==> src/rtl/regfile_write_arbiter_if.sv <==
// Writeback request, register-file write port and scoreboard query bundle
// for the regfile write arbiter.
interface regfile_write_arbiter_if;
    logic        alu_valid;
    logic        alu_ready;
    logic [4:0]  alu_rd;
    logic [31:0] alu_data;
    logic        ld_valid;
    logic        ld_ready;
    logic [4:0]  ld_rd;
    logic [31:0] ld_data;
    logic        write_enable;
    logic [4:0]  addr_rd;
    logic [31:0] data_rd;
    logic [4:0]  query_rs1;
    logic [4:0]  query_rs2;
    logic        busy_rs1;
    logic        busy_rs2;

    modport master (
        output alu_valid, alu_rd, alu_data,
        output ld_valid, ld_rd, ld_data,
        output query_rs1, query_rs2,
        input  alu_ready, ld_ready,
        input  write_enable, addr_rd, data_rd,
        input  busy_rs1, busy_rs2
    );

    modport slave (
        input  alu_valid, alu_rd, alu_data,
        input  ld_valid, ld_rd, ld_data,
        input  query_rs1, query_rs2,
        output alu_ready, ld_ready,
        output write_enable, addr_rd, data_rd,
        output busy_rs1, busy_rs2
    );
endinterface

==> src/rtl/regfile_write_arbiter.sv <==
// Two-requester register-file write arbiter: per-requester write FIFOs,
// round-robin single write port, and a pending-write scoreboard for decode.
module regfile_write_arbiter #(
    parameter int unsigned DEPTH = 2
) (
    input logic                    clock,
    input logic                    reset_n,
    regfile_write_arbiter_if.slave bus
);
    localparam int unsigned NREQ   = 2;
    localparam int unsigned RD_W   = 5;
    localparam int unsigned DATA_W = 32;
    localparam int unsigned NREG   = 32;
    localparam int unsigned PTR_W  = $clog2(DEPTH);
    localparam int unsigned CNT_W  = $clog2(DEPTH + 1);

    typedef struct packed {
        logic [RD_W-1:0]   rd;
        logic [DATA_W-1:0] data;
    } wr_entry_t;

    typedef logic [PTR_W-1:0] ptr_t;
    typedef logic [CNT_W-1:0] cnt_t;

    wr_entry_t         mem_q    [NREQ][DEPTH];
    wr_entry_t         mem_d    [NREQ][DEPTH];
    ptr_t              wr_ptr_q [NREQ];
    ptr_t              wr_ptr_d [NREQ];
    ptr_t              rd_ptr_q [NREQ];
    ptr_t              rd_ptr_d [NREQ];
    cnt_t              count_q  [NREQ];
    cnt_t              count_d  [NREQ];
    logic [NREQ-1:0]   ready_q, ready_d;
    logic              last_grant_q, last_grant_d;
    logic              we_q, we_d;
    logic [RD_W-1:0]   addr_q, addr_d;
    logic [DATA_W-1:0] data_q, data_d;

    wr_entry_t         push_entry [NREQ];
    logic [NREQ-1:0]   push_valid;
    logic [NREQ-1:0]   push;
    logic [NREQ-1:0]   nonempty;
    logic [NREQ-1:0]   grant;
    logic [NREG-1:0]   pending_c;

    // Queue push/pop, round-robin grant and write-port update.
    always_comb begin : next_state
        mem_d        = mem_q;
        wr_ptr_d     = wr_ptr_q;
        rd_ptr_d     = rd_ptr_q;
        count_d      = count_q;
        ready_d      = ready_q;
        last_grant_d = last_grant_q;
        we_d         = 1'b0;
        addr_d       = addr_q;
        data_d       = data_q;

        push_valid    = {bus.ld_valid, bus.alu_valid};
        push_entry[0] = wr_entry_t'{rd: bus.alu_rd, data: bus.alu_data};
        push_entry[1] = wr_entry_t'{rd: bus.ld_rd,  data: bus.ld_data};
        push          = '0;

        for (int r = 0; r < NREQ; r++) begin
            nonempty[r] = (count_q[r] != '0);
        end
        // last_grant_q == 1 means the load unit won last, so ALU has priority.
        grant[0] = nonempty[0] && (!nonempty[1] || last_grant_q);
        grant[1] = nonempty[1] && !grant[0];

        for (int r = 0; r < NREQ; r++) begin
            // Writes to x0 complete the handshake but never enter the queue.
            push[r] = push_valid[r] && ready_q[r] && (push_entry[r].rd != '0);
            if (push[r]) begin
                mem_d[r][wr_ptr_q[r]] = push_entry[r];
                wr_ptr_d[r]           = wr_ptr_q[r] + ptr_t'(1);
            end
            if (grant[r]) begin
                rd_ptr_d[r] = rd_ptr_q[r] + ptr_t'(1);
            end
            if (push[r] && !grant[r]) begin
                count_d[r] = count_q[r] + cnt_t'(1);
            end else if (!push[r] && grant[r]) begin
                count_d[r] = count_q[r] - cnt_t'(1);
            end
            ready_d[r] = (count_d[r] < cnt_t'(DEPTH));
        end

        if (grant[0]) begin
            we_d         = 1'b1;
            addr_d       = mem_q[0][rd_ptr_q[0]].rd;
            data_d       = mem_q[0][rd_ptr_q[0]].data;
            last_grant_d = 1'b0;
        end else if (grant[1]) begin
            we_d         = 1'b1;
            addr_d       = mem_q[1][rd_ptr_q[1]].rd;
            data_d       = mem_q[1][rd_ptr_q[1]].data;
            last_grant_d = 1'b1;
        end
    end

    // Scoreboard: every live queue entry plus the write currently on the port.
    always_comb begin : scoreboard
        ptr_t offset;
        offset    = '0;
        pending_c = '0;
        for (int r = 0; r < NREQ; r++) begin
            for (int i = 0; i < DEPTH; i++) begin
                offset = ptr_t'(i) - rd_ptr_q[r];
                if (cnt_t'(offset) < count_q[r]) begin
                    pending_c[mem_q[r][i].rd] = 1'b1;
                end
            end
        end
        if (we_q) begin
            pending_c[addr_q] = 1'b1;
        end
        pending_c[0] = 1'b0;
    end

    always_ff @(posedge clock or negedge reset_n) begin
        if (!reset_n) begin
            mem_q        <= '{default: '0};
            wr_ptr_q     <= '{default: '0};
            rd_ptr_q     <= '{default: '0};
            count_q      <= '{default: '0};
            ready_q      <= '0;
            last_grant_q <= 1'b1;
            we_q         <= 1'b0;
            addr_q       <= '0;
            data_q       <= '0;
        end else begin
            mem_q        <= mem_d;
            wr_ptr_q     <= wr_ptr_d;
            rd_ptr_q     <= rd_ptr_d;
            count_q      <= count_d;
            ready_q      <= ready_d;
            last_grant_q <= last_grant_d;
            we_q         <= we_d;
            addr_q       <= addr_d;
            data_q       <= data_d;
        end
    end

    assign bus.alu_ready    = ready_q[0];
    assign bus.ld_ready     = ready_q[1];
    assign bus.write_enable = we_q;
    assign bus.addr_rd      = addr_q;
    assign bus.data_rd      = data_q;
    assign bus.busy_rs1     = pending_c[bus.query_rs1];
    assign bus.busy_rs2     = pending_c[bus.query_rs2];

endmodule

==> src/flat_wrapper.sv <==
// flat-port wrapper written by rule: the top's interface ports become plain ports
module regfile_write_arbiter_flat 
#(
    parameter int unsigned DEPTH = 2
)
  (clock, reset_n, bus_alu_valid, bus_alu_rd, bus_alu_data, bus_ld_valid, bus_ld_rd, bus_ld_data, bus_query_rs1, bus_query_rs2, bus_alu_ready, bus_ld_ready, bus_write_enable, bus_addr_rd, bus_data_rd, bus_busy_rs1, bus_busy_rs2);
  regfile_write_arbiter_if bus_i ();
  input logic clock;
  input logic reset_n;
  input wire logic [$bits(bus_i.alu_valid)-1:0] bus_alu_valid;
  input wire logic [$bits(bus_i.alu_rd)-1:0] bus_alu_rd;
  input wire logic [$bits(bus_i.alu_data)-1:0] bus_alu_data;
  input wire logic [$bits(bus_i.ld_valid)-1:0] bus_ld_valid;
  input wire logic [$bits(bus_i.ld_rd)-1:0] bus_ld_rd;
  input wire logic [$bits(bus_i.ld_data)-1:0] bus_ld_data;
  input wire logic [$bits(bus_i.query_rs1)-1:0] bus_query_rs1;
  input wire logic [$bits(bus_i.query_rs2)-1:0] bus_query_rs2;
  output wire logic [$bits(bus_i.alu_ready)-1:0] bus_alu_ready;
  output wire logic [$bits(bus_i.ld_ready)-1:0] bus_ld_ready;
  output wire logic [$bits(bus_i.write_enable)-1:0] bus_write_enable;
  output wire logic [$bits(bus_i.addr_rd)-1:0] bus_addr_rd;
  output wire logic [$bits(bus_i.data_rd)-1:0] bus_data_rd;
  output wire logic [$bits(bus_i.busy_rs1)-1:0] bus_busy_rs1;
  output wire logic [$bits(bus_i.busy_rs2)-1:0] bus_busy_rs2;
  assign bus_i.alu_valid = bus_alu_valid;
  assign bus_i.alu_rd = bus_alu_rd;
  assign bus_i.alu_data = bus_alu_data;
  assign bus_i.ld_valid = bus_ld_valid;
  assign bus_i.ld_rd = bus_ld_rd;
  assign bus_i.ld_data = bus_ld_data;
  assign bus_i.query_rs1 = bus_query_rs1;
  assign bus_i.query_rs2 = bus_query_rs2;
  assign bus_alu_ready = bus_i.alu_ready;
  assign bus_ld_ready = bus_i.ld_ready;
  assign bus_write_enable = bus_i.write_enable;
  assign bus_addr_rd = bus_i.addr_rd;
  assign bus_data_rd = bus_i.data_rd;
  assign bus_busy_rs1 = bus_i.busy_rs1;
  assign bus_busy_rs2 = bus_i.busy_rs2;
  regfile_write_arbiter #(.DEPTH(DEPTH)) u_core (.clock(clock), .reset_n(reset_n), .bus(bus_i));
endmodule
==> config.mk <==
export PLATFORM = ihp-sg13g2
export DESIGN_NAME = regfile_write_arbiter_flat
export DESIGN_NICKNAME = d
export VERILOG_FILES = /design/src/rtl/regfile_write_arbiter_if.sv /design/src/rtl/regfile_write_arbiter.sv /design/src/flat_wrapper.sv
export SDC_FILE = /design/constraint.sdc
export NUM_CORES = 1
export LEC_CHECK = 0
export ABC_AREA = 1
export BUFFER_PORTS_ARGS = -buffer_cell sg13g2_buf_2
export CAP_MARGIN = 20
export CORE_ASPECT_RATIO = 1.25
export CORE_MARGIN = 25
export CORE_UTILIZATION = 61
export CTS_BUF_LIST = sg13g2_buf_4 sg13g2_buf_8
export DETAILED_ROUTE_END_ITERATION = 7
export PLACE_DENSITY_LB_ADDON = 0.2
export SETUP_SLACK_MARGIN = 0.02
export SLEW_MARGIN = 10
export SYNTH_ARGS = -nofsm -noshare
export SYNTH_HDL_FRONTEND = slang
export SYNTH_SLANG_ARGS = --single-unit
==> constraint.sdc <==
create_clock -name clock -period 1.75 [get_ports clock]
set_input_delay 0.0875 -clock clock [delete_from_list [all_inputs] [get_ports clock]]
set_output_delay 0.0875 -clock clock [all_outputs]
set_load 0.05 [all_outputs]
[After elaboration in Yosys (flattened, before gate mapping)]
Index checks and enable logic that the tools add are counted.
Storage, ports and cells
  register bits after elaboration: 197
  input port bits: 88
  output and inout port bits: 42
  logic and storage cells: 134
Cells by class
  $add $sub $neg: 12
  order comparisons: 24
  multiplexer cells: 43
  bitwise logic cells: 8
  reduce and logical (&&, ||, !) cells: 28
Operators with widths (count)
  $mux W37: 8
  $mux W32: 7
  $bwmux W74: 2
  $or A32 B32 Y32: 4
  $demux W37 S1: 2
  $lt A5 B6 Y1 const B: 7
  $demux W1 S5: 5
  $ge A5 B1 Y1 const B: 5
  $logic_and A1 B1 Y1: 17
  $mux W1: 11
  $bmux W1 S5: 2
  $mux W5: 2
  $reduce_bool A5 Y1: 2
  $ge A2 B2 Y1 const B: 4
  $lt A1 B2 Y1: 4
  $mux W2: 4
  $not A1 Y2: 4
  $reduce_bool A2 Y1: 3
  $logic_not A1 Y1: 5
  $add A1 B1 Y1 const B: 4
  $add A2 B1 Y2 const B: 2
  $lt A2 B1 Y1 const B: 2
  $lt A2 B2 Y1 const B: 2
  $sub A1 B1 Y1 const A: 4
  2 further kinds: 3

[Depth between registers and ports, before layout]
Gate-level depths: netlist of run 1.
  depth after elaboration: 15
  gate-level depth with buffers: 17
  gate-level depth less buffers: 15

[Least setup slack after synthesis of run 1]
No wires, ideal clock.
  kind: reg2out
  from: reg u_core.addr_q[2], in the netlist u_core.bus.addr_rd[2]
  to: out bus_busy_rs1
  arrival: 1.498 ns
  data required time: 1.662 ns
  setup slack: 0.164 ns
  cell stages (with the launch flop): 14
  buffers on the path: 1
  path through: dfrbpq_1 buf_8 inv_1 nor3_1 nand2_1 nor2b_1 nand2_1 nor2_1 a21oi_1 nand2_1 nand2_1 nand3_1 nor2b_1 nor2_1
Between the ends
  word-level cells in the longest chain between the ends: 8
  elaborated cells on any way between the ends: 9
  those cells by class: 2 x order compare; 5 x mux; 1 x bitwise; 1 x reduce/logical
Ends and longest elaborated chain
  start, declared: line regfile_write_arbiter.sv:36  | logic [RD_W-1:0] addr_q, addr_d;
  start signal, assigned: line regfile_write_arbiter.sv:139  | addr_q <= addr_d;
  $lt A5 B6 Y1 (not written as such) or $ge A5 B1 Y1 (tied branches): line regfile_write_arbiter.sv:115  | pending_c[addr_q] = 1'b1;
  $logic_and A1 B1 Y1 (not written as such): line regfile_write_arbiter.sv:115
  $mux W1 (not written as such): line regfile_write_arbiter.sv:115
  $demux W1 S5 (*): line regfile_write_arbiter.sv:115
  $or A32 B32 Y32 (no line) (*)
  $mux W32 (*): line regfile_write_arbiter.sv:114  | if (we_q) begin
  $bmux W1 S5 (*): line regfile_write_arbiter.sv:149  | assign bus.busy_rs1 = pending_c[bus.query_rs1];
  $mux W1 (not written as such) (*): line regfile_write_arbiter.sv:149
  end, declared: line flat_wrapper.sv:23  | output wire logic [$bits(bus_i.busy_rs1)-1:0] bus_busy_rs1;
Mark *: on every way between the ends. The rest lies on a longest branch, timed or not. The select of a mux whose other input is x is not followed.

[Worst setup path after layout of run 1]
  from: reg u_core.mem_q[147] (netlist name)
  to: out bus_busy_rs1
Between the ends
  word-level cells in the longest chain between the ends: 15
  elaborated cells on any way between the ends: 16
  those cells by class: 2 x order compare; 9 x mux; 4 x bitwise; 1 x reduce/logical
Ends and longest elaborated chain
  start, declared: line regfile_write_arbiter.sv:25  | wr_entry_t mem_q [NREQ][DEPTH];
  start signal, assigned: line regfile_write_arbiter.sv:132  | mem_q <= mem_d;
  $lt A5 B6 Y1 (not written as such) or $ge A5 B1 Y1 (tied branches): line regfile_write_arbiter.sv:110  | pending_c[mem_q[r][i].rd] = 1'b1;
  $logic_and A1 B1 Y1 (not written as such): line regfile_write_arbiter.sv:110
  $mux W1 (not written as such): line regfile_write_arbiter.sv:110
  $demux W1 S5 (*): line regfile_write_arbiter.sv:110
  $mux W32 (*): line regfile_write_arbiter.sv:109  | if (cnt_t'(offset) < count_q[r]) begin
  $or A32 B32 Y32 (no line)
  $mux W32 (*): line regfile_write_arbiter.sv:109
  $or A32 B32 Y32 (no line)
  $mux W32 (*): line regfile_write_arbiter.sv:109
  $or A32 B32 Y32 (no line)
  $mux W32 (*): line regfile_write_arbiter.sv:109
  $or A32 B32 Y32 (no line)
  $mux W32 (*): line regfile_write_arbiter.sv:114
  $bmux W1 S5 (*): line regfile_write_arbiter.sv:149
  $mux W1 (not written as such) (*): line regfile_write_arbiter.sv:149
Marks and branches as above.

==> flow_summary.ini, run 1 <==
[critical_path]
critPathLaunchType = register
r2r-end = u_core.bus.data_rd[22]$_DFFE_PN0P_
cp.required_ns = 1.66
crit_type = register to output pin
reg2reg_depth = 9
rrSetupSlack_ns = 0.14
startpoint = u_core.mem_q[147]$_DFFE_PN0P_
reg2reg_from = u_core.rd_ptr_q[0]$_DFFE_PN0P_
worstSetupEndpointType = output pin
cp_max_fo = 4
cp_data_arrival_time_ns = 1.69

[clock_tree]
numCtsBuffers = 49
clk_latency_ns = 0.31
htree_num_levels = 5
cts_root_buf = buf_8
clockBufferDepth = 3
cts.sinks = 197
cts_tree = built
cts.clk_slew.worst_paths_ns = 0.03

[detailed_routing]
wl_per_cell_um = 25.8
ant_nets = 0
wirelength_um = 50100
drt_iter0_drc = 981
drc = 0
via_per_inst = 6.18
vias = 12000
dr.pass1.iters = 5

[synthesis]
synth.avg_cell_area_um2 = 13.1
yosysTopAreaCellShare = 0.463
synth_area_leaders = dfrbpq_1 46%, o21ai_1 12%, nand2_1 11%, nor2_1 9.6%, nand3_1 5.1%
synth_top_area_cell = dfrbpq_1
synth-seq-area-share = 0.463
yosysMostFrequentCell = nand2_1
synthTopCellsByCount = 325 x nand2_1, 275 x nor2_1, 266 x o21ai_1, 197 x dfrbpq_1, 167 x inv_1
synth-seq-cells = 197
synth_cells = 1584
ys_warn_count = 1
syn_nets = 1672
synth_ff_type = dfrbpq_1
yosysUniqueCellTypes = 25
netlist_area_mm2 = 0.0208

[timing]
finalHoldViolations = 0
rsz0062_at_grt = true
period_share = 1.02
worstMarginPinSlew_ns = 0.308
timing.fmax_mhz = 561
maxSlewViolCount = 0
min_period_ns = 1.78
timing.final.ws_setup_ns = -0.0313
finalSetupViolCount = 2
drv_fanout = 1
slew_headroom = 0.877
skew_ns = 0.0102

[worst_hold_path]
hold_class = input pin to register
hold_end = u_core.mem_q[105]$_DFFE_PN0P_
hold_path.startpoint = bus_alu_data[31]
hold_depth = 3

[placed_design]
dpl_worst_slack_ns = 0.0351
dp_cells = 1774
io_buffers = 129
hpwl_um = 37800
place_congestion = 0.550

[flow_run]
maxCapViolations = 0

[floorplanning]
core_mm2 = 0.0336
die_w_um = 215
dieArea_mm2 = 0.0552
die_y_um = 257
fp-row-count = 54
nWellTaps = 0
boundaryPins = 130
initial_core_util = 0.620

[grt]
gr-total-overflow = 0
antenna_found_initial = 0
grt_max_degree = 17
grt_pass1_vias = 11300
grt_pass1_wl_um = 76100
track_usage = 0.119

[layout]
antenna_cells = 0
drive_gt1_frac = 0.185
fin_cells = 1943
final_nets = 2028
area_growth_pct = 22.7

[power_and_ir_drop]
ir_worst_vdd_uv = 15600
power_density_mw_per_mm2 = 862
p_leak_nw = 679

[run_status]
outcome = finished, violations left
violations = max-fanout violations, negative setup slack
[critical path, cell delays in order (launching register included)]
cell and delay, ns:
dfrbpq_1 0.24, nand2_1 0.11, nor2_1 0.17, nand4_1 0.15, nand2_1 0.12, nor3_2 0.07, nor2_1 0.06, nand2_1 0.07
nand2_1 0.04, nand3_1 0.09, nand2_1 0.05, nor2b_1 0.04, nor2_2 0.07, buf_8 0.10
[logic make-up after synthesis]
logic type / count (synthesis) / synth area share
buffers and inverters: 274 / 0.0964
and+or+nand+nor: 817 / 0.308
DFF: 197 / 0.463
AOI/OAI and AO/OA: 287 / 0.126
xor gates and xnor gates: 9 / 0.00627
[registers in the layout, indices dropped and copies added, names as in the netlist]
register	flops
u_core.mem_q	148
u_core.bus.data_rd	32
u_core.bus.addr_rd	5
u_core.count_q	4
u_core.rd_ptr_q	2
u_core.ready_q	2
u_core.wr_ptr_q	2
u_core.bus.write_enable	1
u_core.last_grant_q	1
[placed cells by master (no fill, tap or decap)]
cell,instances
nand2_1,298
o21ai_1,266
nor2_1,250
dfrbpq_1,178
buf_1,168
inv_1,163
buf_2,138
nand3_1,116
dlygate4sd3_1,73
buf_8,58
nand2_2,41
nor2_2,33
nor3_2,30
nor2b_1,23
dfrbpq_2,19
inv_2,16
buf_4,14
nor3_1,13
a21oi_1,11
xnor2_1,9
a21oi_2,5
a22oi_1,5
nand2b_1,4
nand4_1,3
inv_4,2
nand3b_1,2
and2_1,2
nor2b_2,2
buf_16,1
[final cells by class]
| cell class | count | area (um2) |
|---|---|---|
| Fill cell | 1552 | 8060 |
| Sequential cell | 197 | 9690 |
| Multi-Input combinational cell | 1113 | 9560 |
| Inverter | 176 | 998 |
| Timing Repair Buffer | 403 | 4120 |
| Clock inverter | 5 | 27.2 |
| Clock buffer | 49 | 1160 |
[timing repair]
item	4_1_cts	5_1_grt
hold buffers	72	1
pin swaps	15	22
setup endpoints to repair	2	2
setup buffers	15	27
gates resized for setup	71	63
hold endpoints to repair	138	1
[how the worst max path moves through the flow]
| stage | end | slack (ns) |
|---|---|---|
| floorplan | bus_busy_rs1 | 0.16 |
| global placement | bus_busy_rs2 | 0.06 |
| detailed placement | bus_busy_rs1 | 0.04 |
| CTS | bus_busy_rs1 | -0.002 |
| global route | bus_busy_rs1 | -0.16 |
| finish | bus_busy_rs1 | -0.03 |
[routing by layer]
layer	share of wire	track usage	routed length (um)
Metal3	0.38	0.162	19200
Metal5	0.0012	0	59
Metal2	0.51	0.319	25600
Metal4	0.10	0.0106	5240
[power breakdown]
part	total [mW]	internal [mW]	switching (mW)
combinational	8.55	2.95	5.60
sequential	10.2	9.21	0.979
clock	3.30	2.06	1.24
[stage by stage]
| step | hold slack, ns | util | instance area [um2] | setup TNS [ns] | power (mW) |
|---|---|---|---|---|---|
| 6_report | 0.0221 | 0.760 | 25600 | -0.0410 | 22.0 |
| 5_1_grt | 0.00758 | 0.760 | 25600 | -0.306 | 23.2 |
| 4_1_cts | 0.00172 | 0.745 | 25000 | -0.00246 | 21.5 |
| 3_5_place_dp | 0.281 | 0.660 | 22200 | 0 | 17.7 |
| 3_3_place_gp | 0.278 | 0.660 | 22200 | 0 | 17.5 |
| 2_1_floorplan | 0.185 | - | 20800 | 0 | 15.5 |
Note: power is estimated with default switching activity, not from simulation.
==> run 2: changes to the inputs <==
==> constraint.sdc (replaced) <==
create_clock -name clock -period 1.99 [get_ports clock]
set_input_delay 0.0995 -clock clock [delete_from_list [all_inputs] [get_ports clock]]
set_output_delay 0.0995 -clock clock [all_outputs]
set_load 0.05 [all_outputs]
==> run 2 against run 1 <==
Effect of this change:
- the flow finishes with violations (max-fanout violations)
- utilization is 2.3 points lower
- die area is the same
- largest power group unchanged
- clock skew shrank 0.0042 ns
- global-route usage fell by 0.22 points
- routed wire length shrank 0.50%
- critical endpoint unchanged
- sequential share of layout area rose by 1.2 points
==> flow_summary.ini, run 2 (synthesis results as in run 1) <==
[layout]
final_common_cell = nand2_1
layout_common_cells = 321 x nand2_1, 268 x nor2_1, 266 x o21ai_1
largest_reg_flops = 148
antenna_cells = 0
regMostFlops = u_core.mem_q
drive_gt1_frac = 0.154
area_growth_pct = 19.0
fin_util = 0.738
final_nets = 1992

[detailed_routing]
dr.pass1.iters = 5
via_per_inst = 6.21
wirelength_um = 49800
vias = 11800
ant_nets = 0
drt_iter0_drc = 994
wl_per_cell_um = 26.1
drc = 0

[run_status]
violations = max-fanout violations
outcome = finished, violations left

[worst_hold_path]
hold_depth = 3
hold_end = u_core.mem_q[121]$_DFFE_PN0P_
hold_class = input pin to register
hold_path.startpoint = bus_alu_data[10]

[grt]
grt_pass1_vias = 10900
gr-total-overflow = 0
track_usage = 0.116
antenna_found_initial = 0
grt_pass1_wl_um = 74600
grt_max_degree = 17

[floorplanning]
core_mm2 = 0.0336
initial_core_util = 0.620
nWellTaps = 0
dieArea_mm2 = 0.0552
die_w_um = 215
fp-row-count = 54
die_y_um = 257
boundaryPins = 130

[placed_design]
io_buffers = 129
place_congestion = 0.549
hpwl_um = 37700

[timing]
period_share = 0.927
drv_fanout = 1
min_period_ns = 1.85
timing.fmax_mhz = 542
finalSetupViolCount = 0
maxSlewViolCount = 0
slew_headroom = 0.870
finalHoldViolations = 0
worstMarginPinSlew_ns = 0.326
whs_ns = 0.00945
skew_ns = 0.00604

[flow_run]
maxCapViolations = 0

[clock_tree]
cts_root_buf = buf_8
clk_latency_ns = 0.31
htree_num_levels = 5
numCtsBuffers = 49
cts.clk_slew.worst_paths_ns = 0.03
clockBufferDepth = 3
cts.sinks = 197
cts_tree = built

[power_and_ir_drop]
p_total_mw = 19.1
p_leak_nw = 713
power_density_mw_per_mm2 = 770
ir_worst_vdd_uv = 28800

[critical_path]
cp_data_arrival_time_ns = 1.75
reg2reg_from = u_core.rd_ptr_q[0]$_DFFE_PN0P_
cp.required_ns = 1.89
crit_type = register to output pin
worstSetupEndpointType = output pin
cp_max_fo = 6
reg2reg_depth = 9
critPathLaunchType = register
r2r-end = u_core.bus.data_rd[22]$_DFFE_PN0P_
rrSetupSlack_ns = 0.47
## run 2: layer usage
| metal | part of all wire | up-vias | track usage | wire, um |
|---|---|---|---|---|
| Metal5 | 0.00074 | - | 0 | 37 |
| Metal4 | 0.095 | 8 | 0.00931 | 4710 |
| Metal3 | 0.38 | 612 | 0.157 | 19100 |
| Metal2 | 0.52 | 5405 | 0.317 | 26000 |
| Metal1 | - | 5823 | - | - |
## run 2: what timing repair did
item	in CTS	in global routing
hold buffers	55	5
gates resized for setup	0	67
pin swaps	0	15
setup endpoints to repair	2	2
setup buffers	4	32
endpoints found under the hold margin	106	6
cloned	0	0
## run 2: critical path, stage by stage, from the launching register on
cell,delay (ns)
dfrbpq_1,0.23
buf_2,0.14
nand2_1,0.10
nor2_2,0.12
nand4_1,0.16
nand2_1,0.13
nor3_1,0.07
nor2_1,0.07
nand2_1,0.06
nand2_1,0.05
nand3_1,0.07
nand2_1,0.05
nor2b_1,0.04
nor2_2,0.07
buf_8,0.10
## run 2: cell type report
type                       count  area [um2]
clock buffer                  49        1160
timing repair buffer         367        3580
fill                        1571        8820
inverter                     176         998
sequential                   197        9680
multi-input combinational   1113        9350
clock inverter                 5        27.2
## run 2: how the worst max path moves through the flow
stage / from / to / slack, ns / depth (start not counted)
2_1_floorplan: u_core.bus.addr_rd[2]$_DFFE_PN0P_ / bus_busy_rs1 / 0.39 / 13
3_3_place_gp: u_core.rd_ptr_q[0]$_DFFE_PN0P_ / bus_busy_rs2 / 0.38 / 15
3_5_place_dp: u_core.rd_ptr_q[1]$_DFFE_PN0P_ / bus_busy_rs1 / 0.34 / 14
4_1_cts: u_core.rd_ptr_q[1]$_DFFE_PN0P_ / bus_busy_rs1 / 0.03 / 16
5_1_grt: u_core.mem_q[146]$_DFFE_PN0P_ / bus_busy_rs1 / -0.04 / 14
6_report: u_core.mem_q[146]$_DFFE_PN0P_ / bus_busy_rs1 / 0.14 / 14
## run 2: power breakdown
group	internal [mW]	switching, mW
registers	8.09	0.920
clock network	1.81	1.10
logic	2.35	4.80
## run 2: per-stage QoR
step	worst slack (ns)	TNS [ns]	cells	area [um2]
final	0.144	0	1907	24800
after global routing	-0.0406	-0.0787	1907	24800
after CTS	0.0317	0	1870	24100
after detailed placement	0.335	0	1757	22000
after global placement	0.384	0	1757	22000
after floorplan	0.392	0	1584	20800
==> run 3: changes to the inputs <==
--- a/config.mk
+++ b/config.mk
@@ -10,7 +10,7 @@
 export CAP_MARGIN = 20
 export CORE_ASPECT_RATIO = 1.25
 export CORE_MARGIN = 25
-export CORE_UTILIZATION = 61
+export CORE_UTILIZATION = 35
 export CTS_BUF_LIST = sg13g2_buf_4 sg13g2_buf_8
 export DETAILED_ROUTE_END_ITERATION = 7
 export PLACE_DENSITY_LB_ADDON = 0.2
==> run 3 against run 2 <==
Effect of this change:
- clock-buffer cell count unchanged
- fmax is 0.61% higher
- largest power group unchanged
- power increased by 0.75%
- highest routed layer unchanged
- the flow still finishes with violations (max-fanout violations)
- clock skew shrank 0.0022 ns
- register-to-register slack worse by 0.17 ns
- critical path depth decreased by 1
- via count down 3.5%
- non-clock buffer count increased by 2
- final area increased by 0.81%
- sequential cell count unchanged
==> flow_summary.ini, run 3 (synthesis results as in run 1) <==
[run_status]
outcome = finished, violations left
violations = max-fanout violations

[grt]
antenna_found_initial = 0
track_usage = 0.0796
grt_pass1_wl_um = 79400
grt_pass1_vias = 11500
grt_max_degree = 17
gr-total-overflow = 0

[power_and_ir_drop]
power_density_mw_per_mm2 = 769
p_leak_nw = 2210
ir_worst_vdd_uv = 17200

[timing]
drv_fanout = 1
finalSetupViolCount = 0
worstMarginPinSlew_ns = 0.306
min_period_ns = 1.83
slew_headroom = 0.878
period_share = 0.922
maxSlewViolCount = 0
timing.fmax_mhz = 545
finalHoldViolations = 0
skew_ns = 0.00380

[detailed_routing]
vias = 11400
wl_per_cell_um = 27.8
wirelength_um = 53100
drt_iter0_drc = 679
metal2Wirelength_um = 29000
ant_nets = 0
drc = 0
via_per_inst = 5.99
dr_wl_metal4_um = 2690
dr_wl_metal3_um = 21400
dr.pass1.iters = 4

[flow_run]
maxCapViolations = 0

[floorplanning]
core_mm2 = 0.0584
nWellTaps = 0
initial_core_util = 0.357
boundaryPins = 130
dieArea_mm2 = 0.0865
die_w_um = 268
die_y_um = 323
fp-row-count = 71

[clock_tree]
cts.sinks = 197
cts_tree = built
cts_root_buf = buf_8
clockBufferDepth = 3
htree_num_levels = 5
clk_latency_ns = 0.31
cts.clk_slew.worst_paths_ns = 0.03
numCtsBuffers = 49

[layout]
final_common_cell = nand2_1
final_nets = 1994
drive_gt1_frac = 0.164
layout_common_cells = 319 x nand2_1, 269 x nor2_1, 266 x o21ai_1
design_area_mm2 = 0.0250
fin_util = 0.428
antenna_cells = 0
regMostFlops = u_core.mem_q
area_growth_pct = 20.0
largest_reg_flops = 148

[critical_path]
cp_data_arrival_time_ns = 1.74
cp_max_fo = 5
cp.required_ns = 1.89
critPathLaunchType = register
worstSetupEndpointType = output pin
crit_type = register to output pin

[worst_hold_path]
hold_class = input pin to register

[placed_design]
hpwl_um = 42600
io_buffers = 129
place_congestion = 0.556
placed_area_mm2 = 0.0221
==> run 3: changes by cell type in the layout (fill, tap and decap cells not counted), sizes merged <==
cell	before	now
buf	356	358
==> run 3: power by group <==
part	switching [mW]	total, mW	internal [mW]
logic	4.90	7.37	2.47
clock network	1.12	2.93	1.81
registers	0.842	8.92	8.08
==> run 3: per-layer routing <==
| metal | vias up | share of wire | track usage |
|---|---|---|---|
| Metal4 | 4 | 0.051 | 0.00460 |
| Metal1 | 5838 | - | - |
| Metal3 | 331 | 0.40 | 0.115 |
| Metal5 | - | 0.00024 | 0 |
| Metal2 | 5257 | 0.55 | 0.210 |
==> run 3: cell type report <==
cell class,instances,area (um2)
clock inverters,5,27.2
clock buffers,49,1160
flip-flops and latches,197,9670
multi-input cells,1113,9410
fillers,3728,33400
repair buffers,369,3730
inverters,176,992
==> run 3: path summary, 6_finish.rpt <==
check | startpoint | to | slack [ns] | cells after the start
setup / recovery | u_core.mem_q[69]$_DFFE_PN0P_ | bus_busy_rs1 | 0.16 | 13
hold / removal | bus_alu_data[31] | u_core.mem_q[142]$_DFFE_PN0P_ | 0.02 | 3
setup reg to reg | u_core.count_q[0]$_DFFE_PN0P_ | u_core.bus.data_rd[20]$_DFFE_PN0P_ | 0.30 | 9
hold reg to reg | u_core.mem_q[85]$_DFFE_PN0P_ | u_core.mem_q[85]$_DFFE_PN0P_ | 0.29 | 2
max in group asynchronous | reset_n | u_core.mem_q[107]$_DFFE_PN0P_ | 1.29 | 4
min in group asynchronous | reset_n | u_core.mem_q[136]$_DFFE_PN0P_ | 0.07 | 1
==> run 3: repair_timing <==
| item | in CTS | in global routing |
|---|---|---|
| hold buffers | 58 | 2 |
| setup endpoints to repair | 2 | 3 |
| hold endpoints to repair | 111 | 2 |
| setup buffers | 3 | 29 |
| gates resized for setup | 5 | 69 |
| pin swaps | 0 | 14 |
==> run 3: per-stage QoR <==
stage                     setup TNS [ns]  total power [mW]  cells  setup WS (ns)  hold slack [ns]
final                                  0              19.2   1909          0.155           0.0229
after global routing            -0.00109              20.4   1909       -0.00109          0.00291
after CTS                              0              18.8   1878         0.0436         0.000949
after detailed placement               0              15.8   1763          0.233            0.280
after global placement                 0              15.7   1763          0.276            0.277
after floorplan                        0              13.6   1584          0.392            0.197
==> run 3: critical path, stage by stage (launching register included) <==
cell and delay (ns):
dfrbpq_1 0.27, inv_1 0.12, nor3_2 0.20, buf_1 0.13
nand2_1 0.05, nand2_1 0.07, nor2_1 0.07, nand3_1 0.05
nand2_1 0.07, nand2_1 0.04, nand3_1 0.07, nor2b_1 0.08
nor2_1 0.06, buf_4 0.14
